### src/rtl/reg_scoreboard.sv
// Register-dependency scoreboard: one pending-write counter per Y86-64 register.
// It holds decode while a source is pending or a destination counter is full.
module reg_scoreboard #(
  parameter int unsigned CNT_W = 2
) (
  input  logic        Clk,
  input  logic        Reset,
  input  logic        issue_valid,
  output logic        issue_ready,
  input  logic [3:0]  issue_srcA,
  input  logic [3:0]  issue_srcB,
  input  logic [3:0]  issue_dstE,
  input  logic [3:0]  issue_dstM,
  input  logic        wb_valid,
  input  logic [3:0]  wb_dstE,
  input  logic [3:0]  wb_dstM,
  output logic [14:0] busy,
  output logic        err
);

  localparam logic [CNT_W-1:0] CNT_MAX = '1;

  logic [CNT_W-1:0] r_cnt      [15];
  logic [CNT_W-1:0] w_cnt_nxt  [15];
  logic             r_err;
  logic [14:0]      w_sat;
  logic [15:0]      w_pend;
  logic [15:0]      w_full;
  logic [14:0]      w_iset;
  logic [14:0]      w_wset;
  logic             w_fire;
  logic             w_uflow;

  always_comb begin
    busy  = '0;
    w_sat = '0;
    for (int unsigned r = 0; r < 15; r++) begin
      busy[r]  = |r_cnt[r];
      w_sat[r] = (r_cnt[r] == CNT_MAX);
    end
  end

  // Bit 15 stands for RNONE so that 0xF ids index a permanently clear slot.
  assign w_pend = {1'b0, busy};
  assign w_full = {1'b0, w_sat};

  assign issue_ready = Reset
                     & ~w_pend[issue_srcA] & ~w_pend[issue_srcB]
                     & ~w_full[issue_dstE] & ~w_full[issue_dstM];
  assign w_fire      = issue_valid & issue_ready;

  always_comb begin
    w_iset = '0;
    w_wset = '0;
    for (int unsigned r = 0; r < 15; r++) begin
      w_iset[r] = w_fire   && (issue_dstE == 4'(r) || issue_dstM == 4'(r));
      w_wset[r] = wb_valid && (wb_dstE    == 4'(r) || wb_dstM    == 4'(r));
    end
  end

  // A register both issued and retired in the same cycle keeps its count.
  always_comb begin
    w_cnt_nxt = r_cnt;
    w_uflow   = 1'b0;
    for (int unsigned r = 0; r < 15; r++) begin
      if (w_iset[r] && !w_wset[r]) begin
        w_cnt_nxt[r] = r_cnt[r] + CNT_W'(1);
      end else if (w_wset[r] && !w_iset[r]) begin
        if (r_cnt[r] == '0) begin
          w_uflow = 1'b1;
        end else begin
          w_cnt_nxt[r] = r_cnt[r] - CNT_W'(1);
        end
      end
    end
  end

  always_ff @(posedge Clk or negedge Reset) begin
    if (!Reset) begin
      r_cnt <= '{default: '0};
      r_err <= 1'b0;
    end else begin
      r_cnt <= w_cnt_nxt;
      r_err <= r_err | w_uflow;
    end
  end

  assign err = r_err;

endmodule

### config.mk
export PLATFORM = ihp-sg13g2
export DESIGN_NAME = reg_scoreboard
export DESIGN_NICKNAME = d
export VERILOG_FILES = /design/src/rtl/reg_scoreboard.sv
export SDC_FILE = /design/constraint.sdc
export NUM_CORES = 1
export LEC_CHECK = 0
export BUFFER_PORTS_ARGS = -buffer_cell sg13g2_buf_2
export CAP_MARGIN = 15
export CORE_MARGIN = 22
export CORE_UTILIZATION = 59
export DETAILED_ROUTE_END_ITERATION = 8
export PLACE_DENSITY = 0.82
export SETUP_SLACK_MARGIN = 0.2
export SYNTH_ARGS = -nofsm -noshare
export SYNTH_HDL_FRONTEND = slang
export SYNTH_SLANG_ARGS = --single-unit
### constraint.sdc
create_clock -name Clk -period 2.4 [get_ports Clk]
set_input_delay 0 -clock Clk [delete_from_list [all_inputs] [get_ports Clk]]
set_output_delay 0 -clock Clk [all_outputs]
set_load 0.02 [all_outputs]
==> results of run 1 <==
cell usage in the layout, fill, tap and decap left out:
master           count
sg13g2_nand2_1      18
sg13g2_mux4_1        3
sg13g2_or4_1         2
sg13g2_or3_1         9
sg13g2_and3_2        1
sg13g2_nor2b_2       2
sg13g2_nor4_2       16
sg13g2_nand3b_1     13
sg13g2_buf_1        22
sg13g2_nand2_2       1
sg13g2_a221oi_1      7
sg13g2_a21o_1        9
sg13g2_nor4_1        7
sg13g2_nor2_2        3
sg13g2_nand2b_1     26
sg13g2_mux2_1        9
sg13g2_dfrbpq_1     31
sg13g2_a22oi_1      31
sg13g2_nor3_1       13
sg13g2_and2_1       13
sg13g2_or2_1         8
sg13g2_nor2b_1      33
sg13g2_buf_2        47
sg13g2_inv_1        48
sg13g2_nand3_1      10
sg13g2_nor2_1       26
sg13g2_buf_4         9
sg13g2_a21oi_1      46
sg13g2_o21ai_1      43
sg13g2_and4_1        2
sg13g2_nand4_1       3
area by class of cell:
type	count	area share, %
sequential	31	24.2
clock inverter	1	0.0869
inverter	47	4.08
multi-input combinational	354	60.2
clock buffer	9	2.09
timing repair buffer	69	9.35
sequential cells by signal (all words and copies together) (netlist names):
register and flops:
err 1, r_cnt 30
synth_stat cells, drive strengths merged (10+ instances only):
library cell  number
dfrbpq            31
nor4              23
nand3b            13
buf               28
inv               47
a21oi             46
nand3             10
nand2b            26
a22oi             31
nor3              13
o21ai             43
nor2b             35
and2              13
nor2              29
nand2             19
routing by layer:
layer   vias to the layer above  GRT usage, %  wire length, µm
Metal1                     1759             -                -
Metal2                     1618          22.6             6540
Metal3                      171          14.6             6300
Metal4                        8         0.372              870
Metal5                        -             0               11
where the power goes:
part,switching (mW),total [mW],internal [mW]
Combinational,0.309,0.535,0.226
Clock,0.133,0.271,0.138
Sequential,0.127,0.989,0.862
through the flow:
step | util [%] | area, µm² | hold slack (ns)
finish | 64.2 | 6270 | 0.0346
global route | 64.2 | 6270 | 0.0291
CTS | 63.8 | 6230 | 0.0280
detailed placement | 62.4 | 6090 | 0.265
global placement | 62.4 | 6090 | 0.259
floorplan | - | 5870 | 0.0970
worst register-to-register path, stage delays in order, from the launching register on:
cell and delay (ns):
sg13g2_dfrbpq_1 0.21, sg13g2_nor2_1 0.26, sg13g2_a221oi_1 0.16, sg13g2_and4_1 0.13, sg13g2_or4_1 0.24, sg13g2_nor4_2 0.27, sg13g2_buf_2 0.18, sg13g2_buf_1 0.15
sg13g2_a21oi_1 0.14, sg13g2_a21o_1 0.15, sg13g2_mux2_1 0.11
cells by family after synthesis:
kind of cell | Yosys count
and+or+nand+nor | 206
AOI/OAI and AO/OA | 136
buffers and inverters | 75
DFF | 31
muxes | 12
worst paths after layout:
path | start | to | slack (ns) | cells after the start
setup / recovery | r_cnt[18]$_DFFE_PN0P_ | r_cnt[10]$_DFFE_PN0P_ | 0.30 | 10
hold / removal | Reset | r_cnt[0]$_DFFE_PN0P_ | 0.03 | 1
setup reg to reg | r_cnt[18]$_DFFE_PN0P_ | r_cnt[10]$_DFFE_PN0P_ | 0.30 | 10
hold reg to reg | r_cnt[2]$_DFFE_PN0P_ | r_cnt[2]$_DFFE_PN0P_ | 0.32 | 1
max in group asynchronous | Reset | r_cnt[11]$_DFFE_PN0P_ | 1.62 | 4
min in group Clk | issue_valid | r_cnt[16]$_DFFE_PN0P_ | 0.18 | 5
timing repair:
item | in CTS | in global routing
hold buffers | 0 | 0
hold endpoints to repair | 0 | 0
endpoints found under the setup margin | 0 | 3
setup buffers | 0 | 5
==> results.md, run 1 <==
* DRT Wirelength at 13.7 mm
* Leakage power at 241 nW
* Peak supply drop at 2.52 mV
* Worst-case setup margin in the final layout at 0.300 ns
* Power density relative to cell area at roughly 290 nW/µm²
* DR WL/cell at between 20 and 30 µm
* Horizontal die dimension at approximately 140 µm
* Max-fanout violation count at 0
* CTS HTree Levels at 3
* XOR/XNOR share of the synthesized area at 0%
* Post-layout power at around 1.8 mW
* Stage delay of the slowest cell on the critical path at 0.27 ns
* Total congestion overflow after global routing at 0
* I/O Pins at 45
* CP startpoint kind: flop
* Number of buffers and inverters on the critical path at 2
* Count of input and output buffers at 44
* Vertical extent of the die at about 140 µm
* Count of non-filler cells in the finished layout at 511
* Yosys warning total at 1
* Net Count, Synth at 488
* Critical Path End Type: flop
* Combined area of the multi-input logic cells at 3770 µm²
* Area enclosed by the die boundary at 20700 µm²
* Number of resized instances in the post-cts repair step at 0
* Antenna Violating Nets Remaining at 0
* Syn Std Cell Area at 5870 µm²
* Clock root cell: sg13g2_buf_4
* First-pass GRT wire length at 21.1 mm
* Max stage delay cell, worst path: sg13g2_nor4_2
* Maximum number of pins on one net before global-route repair at 9
* Rows at 26
* Status: completed
* Clock sink count at 31
* Slew at the pin closest to its max-slew limit at 0.296 ns
* Pre-antenna DRT Iters at 4
* Series of cell instances along the critical path: nor2_1 > a221oi_1 > and4_1 > or4_1 > nor4_2 > buf_2 > buf_1 > a21oi_1 > a21o_1 > mux2_1
* Sequential standard cell area at 1520 µm²
* Proportion of synthesized area in mux cells at 4.73%
* Library cell with the largest summed area after synthesis: sg13g2_dfrbpq_1
* Hpwl dp at ~11 mm
* Number of cells produced by synthesis at 460
* Number of vias per cell after detailed routing at 6.96
* Total routing resource utilization after global routing at under 10%
* Fraction of the mapped netlist area in compound gates at 23.2%
* Simple-gate share of the synthesized area at 36.3%
* Max-slew violations at 0
* DRC violation count after routing at 0
* Overall via count from detail_route at 3556
* Number of unique standard cell types used by synthesis at 32
* Cts bufs inserted at 9
* Routability congestion estimate at 0.591
* Sum Neg Setup Slack at 0 ns
* Setup CP Type: reg2reg
* Initial standard-cell utilization of the core at 60.1%
* Max-slew headroom at the worst pin at 88.2%
* Number of maximum-capacitance constraint violations at 0
* Via count of the first global-routing pass at 3428
* Most area-consuming cells after synthesis: sg13g2_dfrbpq_1 26%, sg13g2_a21oi_1 7.1%, sg13g2_o21ai_1 6.6%
* Count of final hold-check violations at 0
* Post-synth top area share at between 20% and 30%
* Combinational family with the most area after synthesis: simple AND/OR/NAND/NOR gates
* Path type of the worst min-delay path: in2async
* Antenna violations before repair at 0
* Number of buffers between clock root and the deepest sink at 2
* Area of the placeable core at 9770 µm²
* Layout cell share with drive strength beyond 1 at 15.5%
* Filler cell count at 544
* Post-synthesis to final-layout area growth at 6.74%
* Clock insertion delay at the later pin of the skew report at about 0.22 ns
* Average instance area after synthesis at 12.8 µm²
* Fraction of the cycle the final worst path needs at 87.5%
* Arrival time of the worst setup path at 2.20 ns
* Number of nets in the finished design at 540
* Most common flop cell mapped by yosys: sg13g2_dfrbpq_1
* Antenna diode instance count at 0
* Initial DRC Count at 293
* Final setup violation count at 0
* Minimum period implied by the final worst setup slack at approximately 2.1 ns
* Well tap count at 0
* Gate family responsible for the most delay along the worst path: simple AND/OR/NAND/NOR gates
* Setup Skew at around 0.0097 ns
* Part of the Yosys area used for sequential elements at 25.9%
* Unrepaired setup endpoints after global routing: true
* Clock tree from TritonCTS: done
* Placement-stage worst setup slack at 0.380 ns
* Largest fanout of any net on the critical path at 7
* Highest clock rate at 0.476 GHz
* Worst path required time at 2.50 ns
* Clock slew seen by the registers of the worst setup and hold paths at around 0.050 ns
* Placed instance count at 496
* Seq cells post-synth at 31
No activity file was read; power rests on OpenSTA's default activity.
==> run 2: changes to the inputs <==
--- a/config.mk
+++ b/config.mk
@@ -10,6 +10,7 @@
 export CORE_MARGIN = 22
 export CORE_UTILIZATION = 59
 export DETAILED_ROUTE_END_ITERATION = 8
+export MAX_ROUTING_LAYER = Metal4
 export PLACE_DENSITY = 0.82
 export SETUP_SLACK_MARGIN = 0.2
 export SYNTH_ARGS = -nofsm -noshare
==> run 2 against run 1 <==
Compared with the run above:
- flip-flop and latch count unchanged
- non-clock buffer count unchanged
- worst setup slack better by 0.032 ns
- hold slack better by 0.0021 ns
- largest power group unchanged
- highest routed layer is now Metal4
==> results.md, run 2 (synthesis gave the netlist of run 1 again) <==
* Status: completed
* Antenna violations before repair at 0 (unchanged)
* Unrepaired setup endpoints after global routing: true
* CTS Hold Buffers Added at 0 (unchanged)
* Register ranked first by flip-flop count: r_cnt
* Highest clock rate at 0.484 GHz (+1.6%)
* DR WL/cell at 26.7 µm (-0.54%)
* Register share of total power at 55.2% (about the same)
* Post-synthesis to final-layout area growth at 6.74% (unchanged)
* Initial DRC Count at 298 (+1.7%)
* Path type of the worst min-delay path: in2async
* Number of resized instances in the post-cts repair step at 0 (unchanged)
* Critical Path End Type: flop
* Clock insertion delay at the later pin of the skew report at 0.22 ns (about the same)
* Count of input and output buffers at 44 (unchanged)
* Worst-case setup margin in the final layout at 0.332 ns (+0.0323 ns)
* Crit Reg-Reg Startpoint: r_cnt[19]$_DFFE_PN0P_
* Clock power share at 14.9% (-0.2 points)
* Setup CP Type: reg2reg
* Overall via count from detail_route at 3552 (-0.11%)
* Count of final hold-check violations at 0 (unchanged)
* Clock root cell: sg13g2_buf_4
* Number of nets in the finished design at 540 (unchanged)
* Slew at the pin closest to its max-slew limit at 0.278 ns (-0.0180 ns)
* Clock tree from TritonCTS: done
* Instance area at placement at 6090 µm² (unchanged)
* Max-fanout violation count at 0 (unchanged)
* Hpwl dp at 11.3 mm (unchanged)
* Setup Skew at 0.00707 ns (-0.00264 ns)
* Sum Neg Setup Slack at 0 ns (unchanged)
* Antenna Violating Nets Remaining at 0 (unchanged)
* Via count of the first global-routing pass at 3441 (+0.38%)
* First-pass GRT wire length at 21.1 mm (about the same)
* Pre-antenna DRT Iters at 5 (+1)
* Number of vias per cell after detailed routing at 6.95 (-0.11%)
* Post-route worst hold slack at 0.0367 ns (+0.00213 ns)
* End-of-flow core utilization at 64.2% (unchanged)
* Rows at 26 (unchanged)
* Max-slew violations at 0 (unchanged)
* Launch point of the critical path: r_cnt[19]$_DFFE_PN0P_
* Largest fanout of any net on the critical path at 7 (unchanged)
* Net switching power at 0.566 mW (-0.36%)
* Most frequent cells in the layout: 48 x sg13g2_inv_1, 47 x sg13g2_buf_2, 46 x sg13g2_a21oi_1, 43 x sg13g2_o21ai_1, 33 x sg13g2_nor2b_1
* Max-slew headroom at the worst pin at 88.9% (+0.72 points)
* Post-route cell area at 6270 µm² (unchanged)
* CTS HTree Levels at 3 (unchanged)
* Worst path required time at 2.51 ns (about the same)
* Post-layout power at 1.79 mW (-0.11%)
* Clock sink count at 31 (unchanged)
* Layout cell share with drive strength beyond 1 at 15.5% (unchanged)
* Well tap count at 0 (unchanged)
* Placed instance count at 496 (unchanged)
* I/O Pins at 45 (unchanged)
* Number of maximum-capacitance constraint violations at 0 (unchanged)
* Horizontal die dimension at 144 µm (unchanged)
* Count of non-filler cells in the finished layout at 511 (unchanged)
* Number of flip-flops in the largest register at 30 (unchanged)
* Number of buffers between clock root and the deepest sink at 2 (unchanged)
* Internal power summed over all cells at 1.23 mW (about the same)
* Antenna diode instance count at 0 (unchanged)
* DRT Wirelength at 13.7 mm (-0.54%)
* Initial standard-cell utilization of the core at 60.1% (unchanged)
* Cts bufs inserted at 9 (unchanged)
* Minimum period implied by the final worst setup slack at 2.07 ns (-0.0323 ns)
* Total routing resource utilization after global routing at 12.7% (+3.6 points)
* Most common cell after layout, fill and taps aside: sg13g2_inv_1
* Vertical extent of the die at 144 µm (unchanged)
* Arrival time of the worst setup path at 2.18 ns (-0.02 ns)
* Clock slew seen by the registers of the worst setup and hold paths at 0.04 ns (about the same)
* Gate power share at 29.8% (about the same)
* Final setup violation count at 0 (unchanged)
* Switching Share at 31.6% (-0.079 points)
* Area of the placeable core at 9770 µm² (unchanged)
* Power density relative to cell area at 286 nW/µm² (-0.11%)
* Placement-stage worst setup slack at 0.380 ns (unchanged)
* Routability congestion estimate at 0.741 (+25%)
* DRC violation count after routing at 0 (unchanged)
* Fraction of the cycle the final worst path needs at 86.2% (-1.3 points)
* Peak supply drop at 2.52 mV (about the same)
* Leakage power at 241 nW (unchanged)
* Maximum number of pins on one net before global-route repair at 9 (unchanged)
* Setup fix buffers added after clock tree synthesis at 0 (unchanged)
* Total congestion overflow after global routing at 0 (unchanged)
* CP startpoint kind: flop
* Area enclosed by the die boundary at 20700 µm² (unchanged)
==> run 2: cell counts in the layout (fill, tap and decap cells not counted) <==
No cell type changed its count.
==> run 2: routing by layer <==
layer / vias to the layer above / GRT usage, % / wire, µm
Metal1: 1754 / - / -
Metal2: 1613 / 22.5 / 6530
Metal3: 185 / 14.7 / 6270
Metal4: 0 / 0.372 / 855
Metal5: - / - / 0
==> run 2: path summary, 6_finish.rpt <==
path	to	slack [ns]	cells past startpoint
max	r_cnt[12]$_DFFE_PN0P_	0.33	10
min reg2reg	r_cnt[2]$_DFFE_PN0P_	0.32	1
min in group Clk	r_cnt[16]$_DFFE_PN0P_	0.18	5
min	r_cnt[26]$_DFFE_PN0P_	0.04	1
max reg2reg	r_cnt[12]$_DFFE_PN0P_	0.33	10
max in group asynchronous	r_cnt[11]$_DFFE_PN0P_	1.62	4
==> run 2: power by group through the flow <==
stage	logic, mW	clock network [mW]	registers, mW
after floorplan	0.410	0	0.948
after global placement	0.502	0	0.985
after detailed placement	0.518	0	0.994
after CTS	0.522	0.274	0.987
after global routing	0.581	0.293	1.00
final	0.535	0.268	0.991
==> run 2: critical path: stages, from the launching register on <==
cell             delay (ns)
sg13g2_dfrbpq_1        0.21
sg13g2_nor2_1          0.24
sg13g2_a221oi_1        0.16
sg13g2_and4_1          0.13
sg13g2_or4_1           0.24
sg13g2_nor4_2          0.26
sg13g2_buf_2           0.18
sg13g2_buf_1           0.15
sg13g2_a21oi_1         0.14
sg13g2_a21o_1          0.15
sg13g2_mux2_1          0.11
==> run 2: area by class of cell <==
class | count | area, µm²
multi-input combinational | 354 | 3770
fill | 544 | 3500
sequential | 31 | 1520
timing repair buffer | 69 | 586
inverter | 47 | 256
clock buffer | 9 | 131
clock inverter | 1 | 5.44
==> run 3: changes to the inputs <==
--- a/config.mk
+++ b/config.mk
@@ -7,6 +7,7 @@
 export LEC_CHECK = 0
 export BUFFER_PORTS_ARGS = -buffer_cell sg13g2_buf_2
 export CAP_MARGIN = 15
+export CORE_ASPECT_RATIO = 0.75
 export CORE_MARGIN = 22
 export CORE_UTILIZATION = 59
 export DETAILED_ROUTE_END_ITERATION = 8
==> run 3 against run 2 <==
Compared with the run above:
- worst setup slack better by 0.018 ns
- largest power group unchanged
- sequential power up 0.6%
- hold slack better by 0.13 ns
- clock skew up 0.00077 ns
- global-route usage up 0.10 points
==> results.md, run 3 (synthesis gave the netlist of run 1 again) <==
* Setup CP Type: reg2reg
* Post-route worst hold slack at 0.165 ns (+0.128 ns)
* Clock root cell: sg13g2_buf_4
* Highest clock rate at 0.488 GHz (+0.86%)
* Initial standard-cell utilization of the core at 61.5% (+1.4 points)
* Antenna diode instance count at 0 (unchanged)
* Most frequent cells in the layout: 49 x sg13g2_buf_2, 48 x sg13g2_inv_1, 46 x sg13g2_a21oi_1, 43 x sg13g2_o21ai_1, 33 x sg13g2_nor2b_1
* Vertical extent of the die at 130 µm (-9.3%)
* Maximum number of pins on one net before global-route repair at 9 (unchanged)
* Cts bufs inserted at 9 (unchanged)
* Minimum period implied by the final worst setup slack at 2.05 ns (-0.0177 ns)
* DRC violation count after routing at 0 (unchanged)
* Gate family responsible for the most delay along the worst path: simple AND/OR/NAND/NOR gates
* Max-fanout violation count at 0 (unchanged)
* Area of the placeable core at 9540 µm² (-2.3%)
* Post-route cell area at 6280 µm² (+0.20%)
* Series of cell instances along the critical path: nor2_1 > a221oi_1 > and4_1 > or4_1 > nor4_2 > buf_2 > buf_2 > a21oi_1 > nor4_1 > nand4_1
* Largest fanout of any net on the critical path at 8 (+1)
* Number of buffers and inverters on the critical path at 2 (unchanged)
* Clock sink count at 31 (unchanged)
* Number of buffers between clock root and the deepest sink at 2 (unchanged)
* Max-slew violations at 0 (unchanged)
* Count of input and output buffers at 44 (unchanged)
* Post-synthesis to final-layout area growth at 6.96%
* Antenna violations before repair at 0 (unchanged)
* Via count of the first global-routing pass at 3539 (+2.8%)
* Overall via count from detail_route at 3577 (+0.70%)
* Well tap count at 0 (unchanged)
* Arrival time of the worst setup path at 2.14 ns (-0.04 ns)
* Number of vias per cell after detailed routing at 7.01 (+0.90%)
* Power density relative to cell area at 288 nW/µm² (+0.76%)
* Antenna Violating Nets Remaining at 0 (unchanged)
* Slew at the pin closest to its max-slew limit at 0.286 ns (+0.00755 ns)
* Number of flip-flops in the largest register at 30 (unchanged)
* Number of nets in the finished design at 539 (-0.19%)
* First-pass GRT wire length at 22.4 mm (+6.0%)
* Area enclosed by the die boundary at 20800 µm² (+0.44%)
* Unrepaired setup endpoints after global routing: false
* DR WL/cell at 28.2 µm (+5.4%)
* Sum Neg Setup Slack at 0 ns (unchanged)
* Leakage power at 229 nW (-5.0%)
* Instance area at placement at 6100 µm² (+0.18%)
* Worst-case setup margin in the final layout at 0.350 ns (+0.0177 ns)
* Max stage delay cell, worst path: sg13g2_or4_1
* Total congestion overflow after global routing at 0 (unchanged)
* Filler cell count at 527 (-3.1%)
* I/O Pins at 45 (unchanged)
* Status: completed
* Clock slew seen by the registers of the worst setup and hold paths at 0.04 ns (about the same)
* Final setup violation count at 0 (unchanged)
* CP startpoint kind: flop
* Wire length on Metal4 at 959 µm (+12%)
* Placement-stage worst setup slack at 0.378 ns (-0.00194 ns)
* Setup Skew at 0.00784 ns (+0.000766 ns)
* Stage delay of the slowest cell on the critical path at 0.24 ns (-0.02 ns)
* Worst path required time at 2.49 ns (-0.02 ns)
* Max-slew headroom at the worst pin at 88.6% (-0.30 points)
* Routability congestion estimate at 0.705 (-4.9%)
* Clock insertion delay at the later pin of the skew report at 0.23 ns (about the same)
* Layout cell share with drive strength beyond 1 at 16.3% (+0.81 points)
* Fraction of the cycle the final worst path needs at 85.4% (-0.74 points)
* Horizontal die dimension at 159 µm (+11%)
* Pre-antenna DRT Iters at 5 (unchanged)
* Crit-path most repeated cell: sg13g2_buf_2
* Peak supply drop at 3.54 mV (+40%)
* Placed instance count at 497 (+0.20%)
* Total routing resource utilization after global routing at 12.8% (+0.10 points)
* Count of final hold-check violations at 0 (unchanged)
* Initial DRC Count at 223 (-25%)
* Number of maximum-capacitance constraint violations at 0 (unchanged)
* Critical Path End Type: flop
* Rows at 22 (-15%)
* CTS HTree Levels at 3 (unchanged)
* DRT Wirelength at 14.4 mm (+5.2%)
* Path type of the worst min-delay path: in2reg
* Most common cell after layout, fill and taps aside: sg13g2_buf_2
* Register ranked first by flip-flop count: r_cnt
* Routed length on Metal2 at 6.30 mm (-3.5%)
* DR WL Metal3 at 7.10 mm (+13%)
* Hpwl dp at 11.7 mm (+4.0%)
* Clock tree from TritonCTS: done
* Count of non-filler cells in the finished layout at 510 (-0.20%)
-- run 3: cell count changes in the layout (fill, tap and decap cells not counted), sizes merged --
cell,delta
buf,-2
dlygate4sd3,+1
-- run 3: area by class of cell --
cell class	instances	area [µm²]	area share (%)
multi-input combinational	354	3780	60.1
timing repair buffer	68	591	9.42
inverter	47	256	4.08
sequential	31	1520	24.2
clock buffer	9	131	2.08
clock inverter	1	5.44	0.0867
-- run 3: worst reg2reg max path, stage by stage, from the launching register on --
cell and delay [ns]:
sg13g2_dfrbpq_1 0.22, sg13g2_nor2_1 0.23, sg13g2_a221oi_1 0.13, sg13g2_and4_1 0.12, sg13g2_or4_1 0.24, sg13g2_nor4_2 0.23, sg13g2_buf_2 0.19, sg13g2_buf_2 0.14
sg13g2_a21oi_1 0.09, sg13g2_nor4_1 0.19, sg13g2_nand4_1 0.14
-- run 3: through the flow --
step	util, %	power (mW)
5_1_grt	65.8	1.90
4_1_cts	65.6	1.80
6_report	65.8	1.81
3_3_place_gp	64.0	1.50
3_5_place_dp	64.0	1.52
2_1_floorplan	-	1.36
-- run 3: report_power, final --
part | internal [mW] | switching [mW] | total [mW]
Sequential | 0.862 | 0.135 | 0.997
Combinational | 0.228 | 0.317 | 0.545
Clock | 0.138 | 0.131 | 0.269
Total | 1.23 | 0.582 | 1.81
-- run 3: repair_timing --
item,CTS,global route
hold endpoints to repair,3,0
resized for setup,0,2
hold buffers,1,0
endpoints found under the setup margin,0,4
setup buffers,0,2
-- run 3: worst paths after layout --
check / startpoint / to / slack [ns] / cells past startpoint
hold reg to reg: r_cnt[22]$_DFFE_PN0P_ / r_cnt[22]$_DFFE_PN0P_ / 0.32 / 1
setup reg to reg: r_cnt[16]$_DFFE_PN0P_ / err$_DFF_PN0_ / 0.35 / 10
max in group asynchronous: Reset / r_cnt[6]$_DFFE_PN0P_ / 1.46 / 4
hold / removal: issue_valid / r_cnt[16]$_DFFE_PN0P_ / 0.16 / 5
min in group asynchronous: Reset / r_cnt[27]$_DFFE_PN0P_ / 0.36 / 2
setup / recovery: r_cnt[16]$_DFFE_PN0P_ / err$_DFF_PN0_ / 0.35 / 10
-- run 3: per-layer routing --
metal   GRT usage (%)  share of wire, %
Metal5              -                 0
Metal4          0.370               6.7
Metal3           16.1                49
Metal2           20.9                44
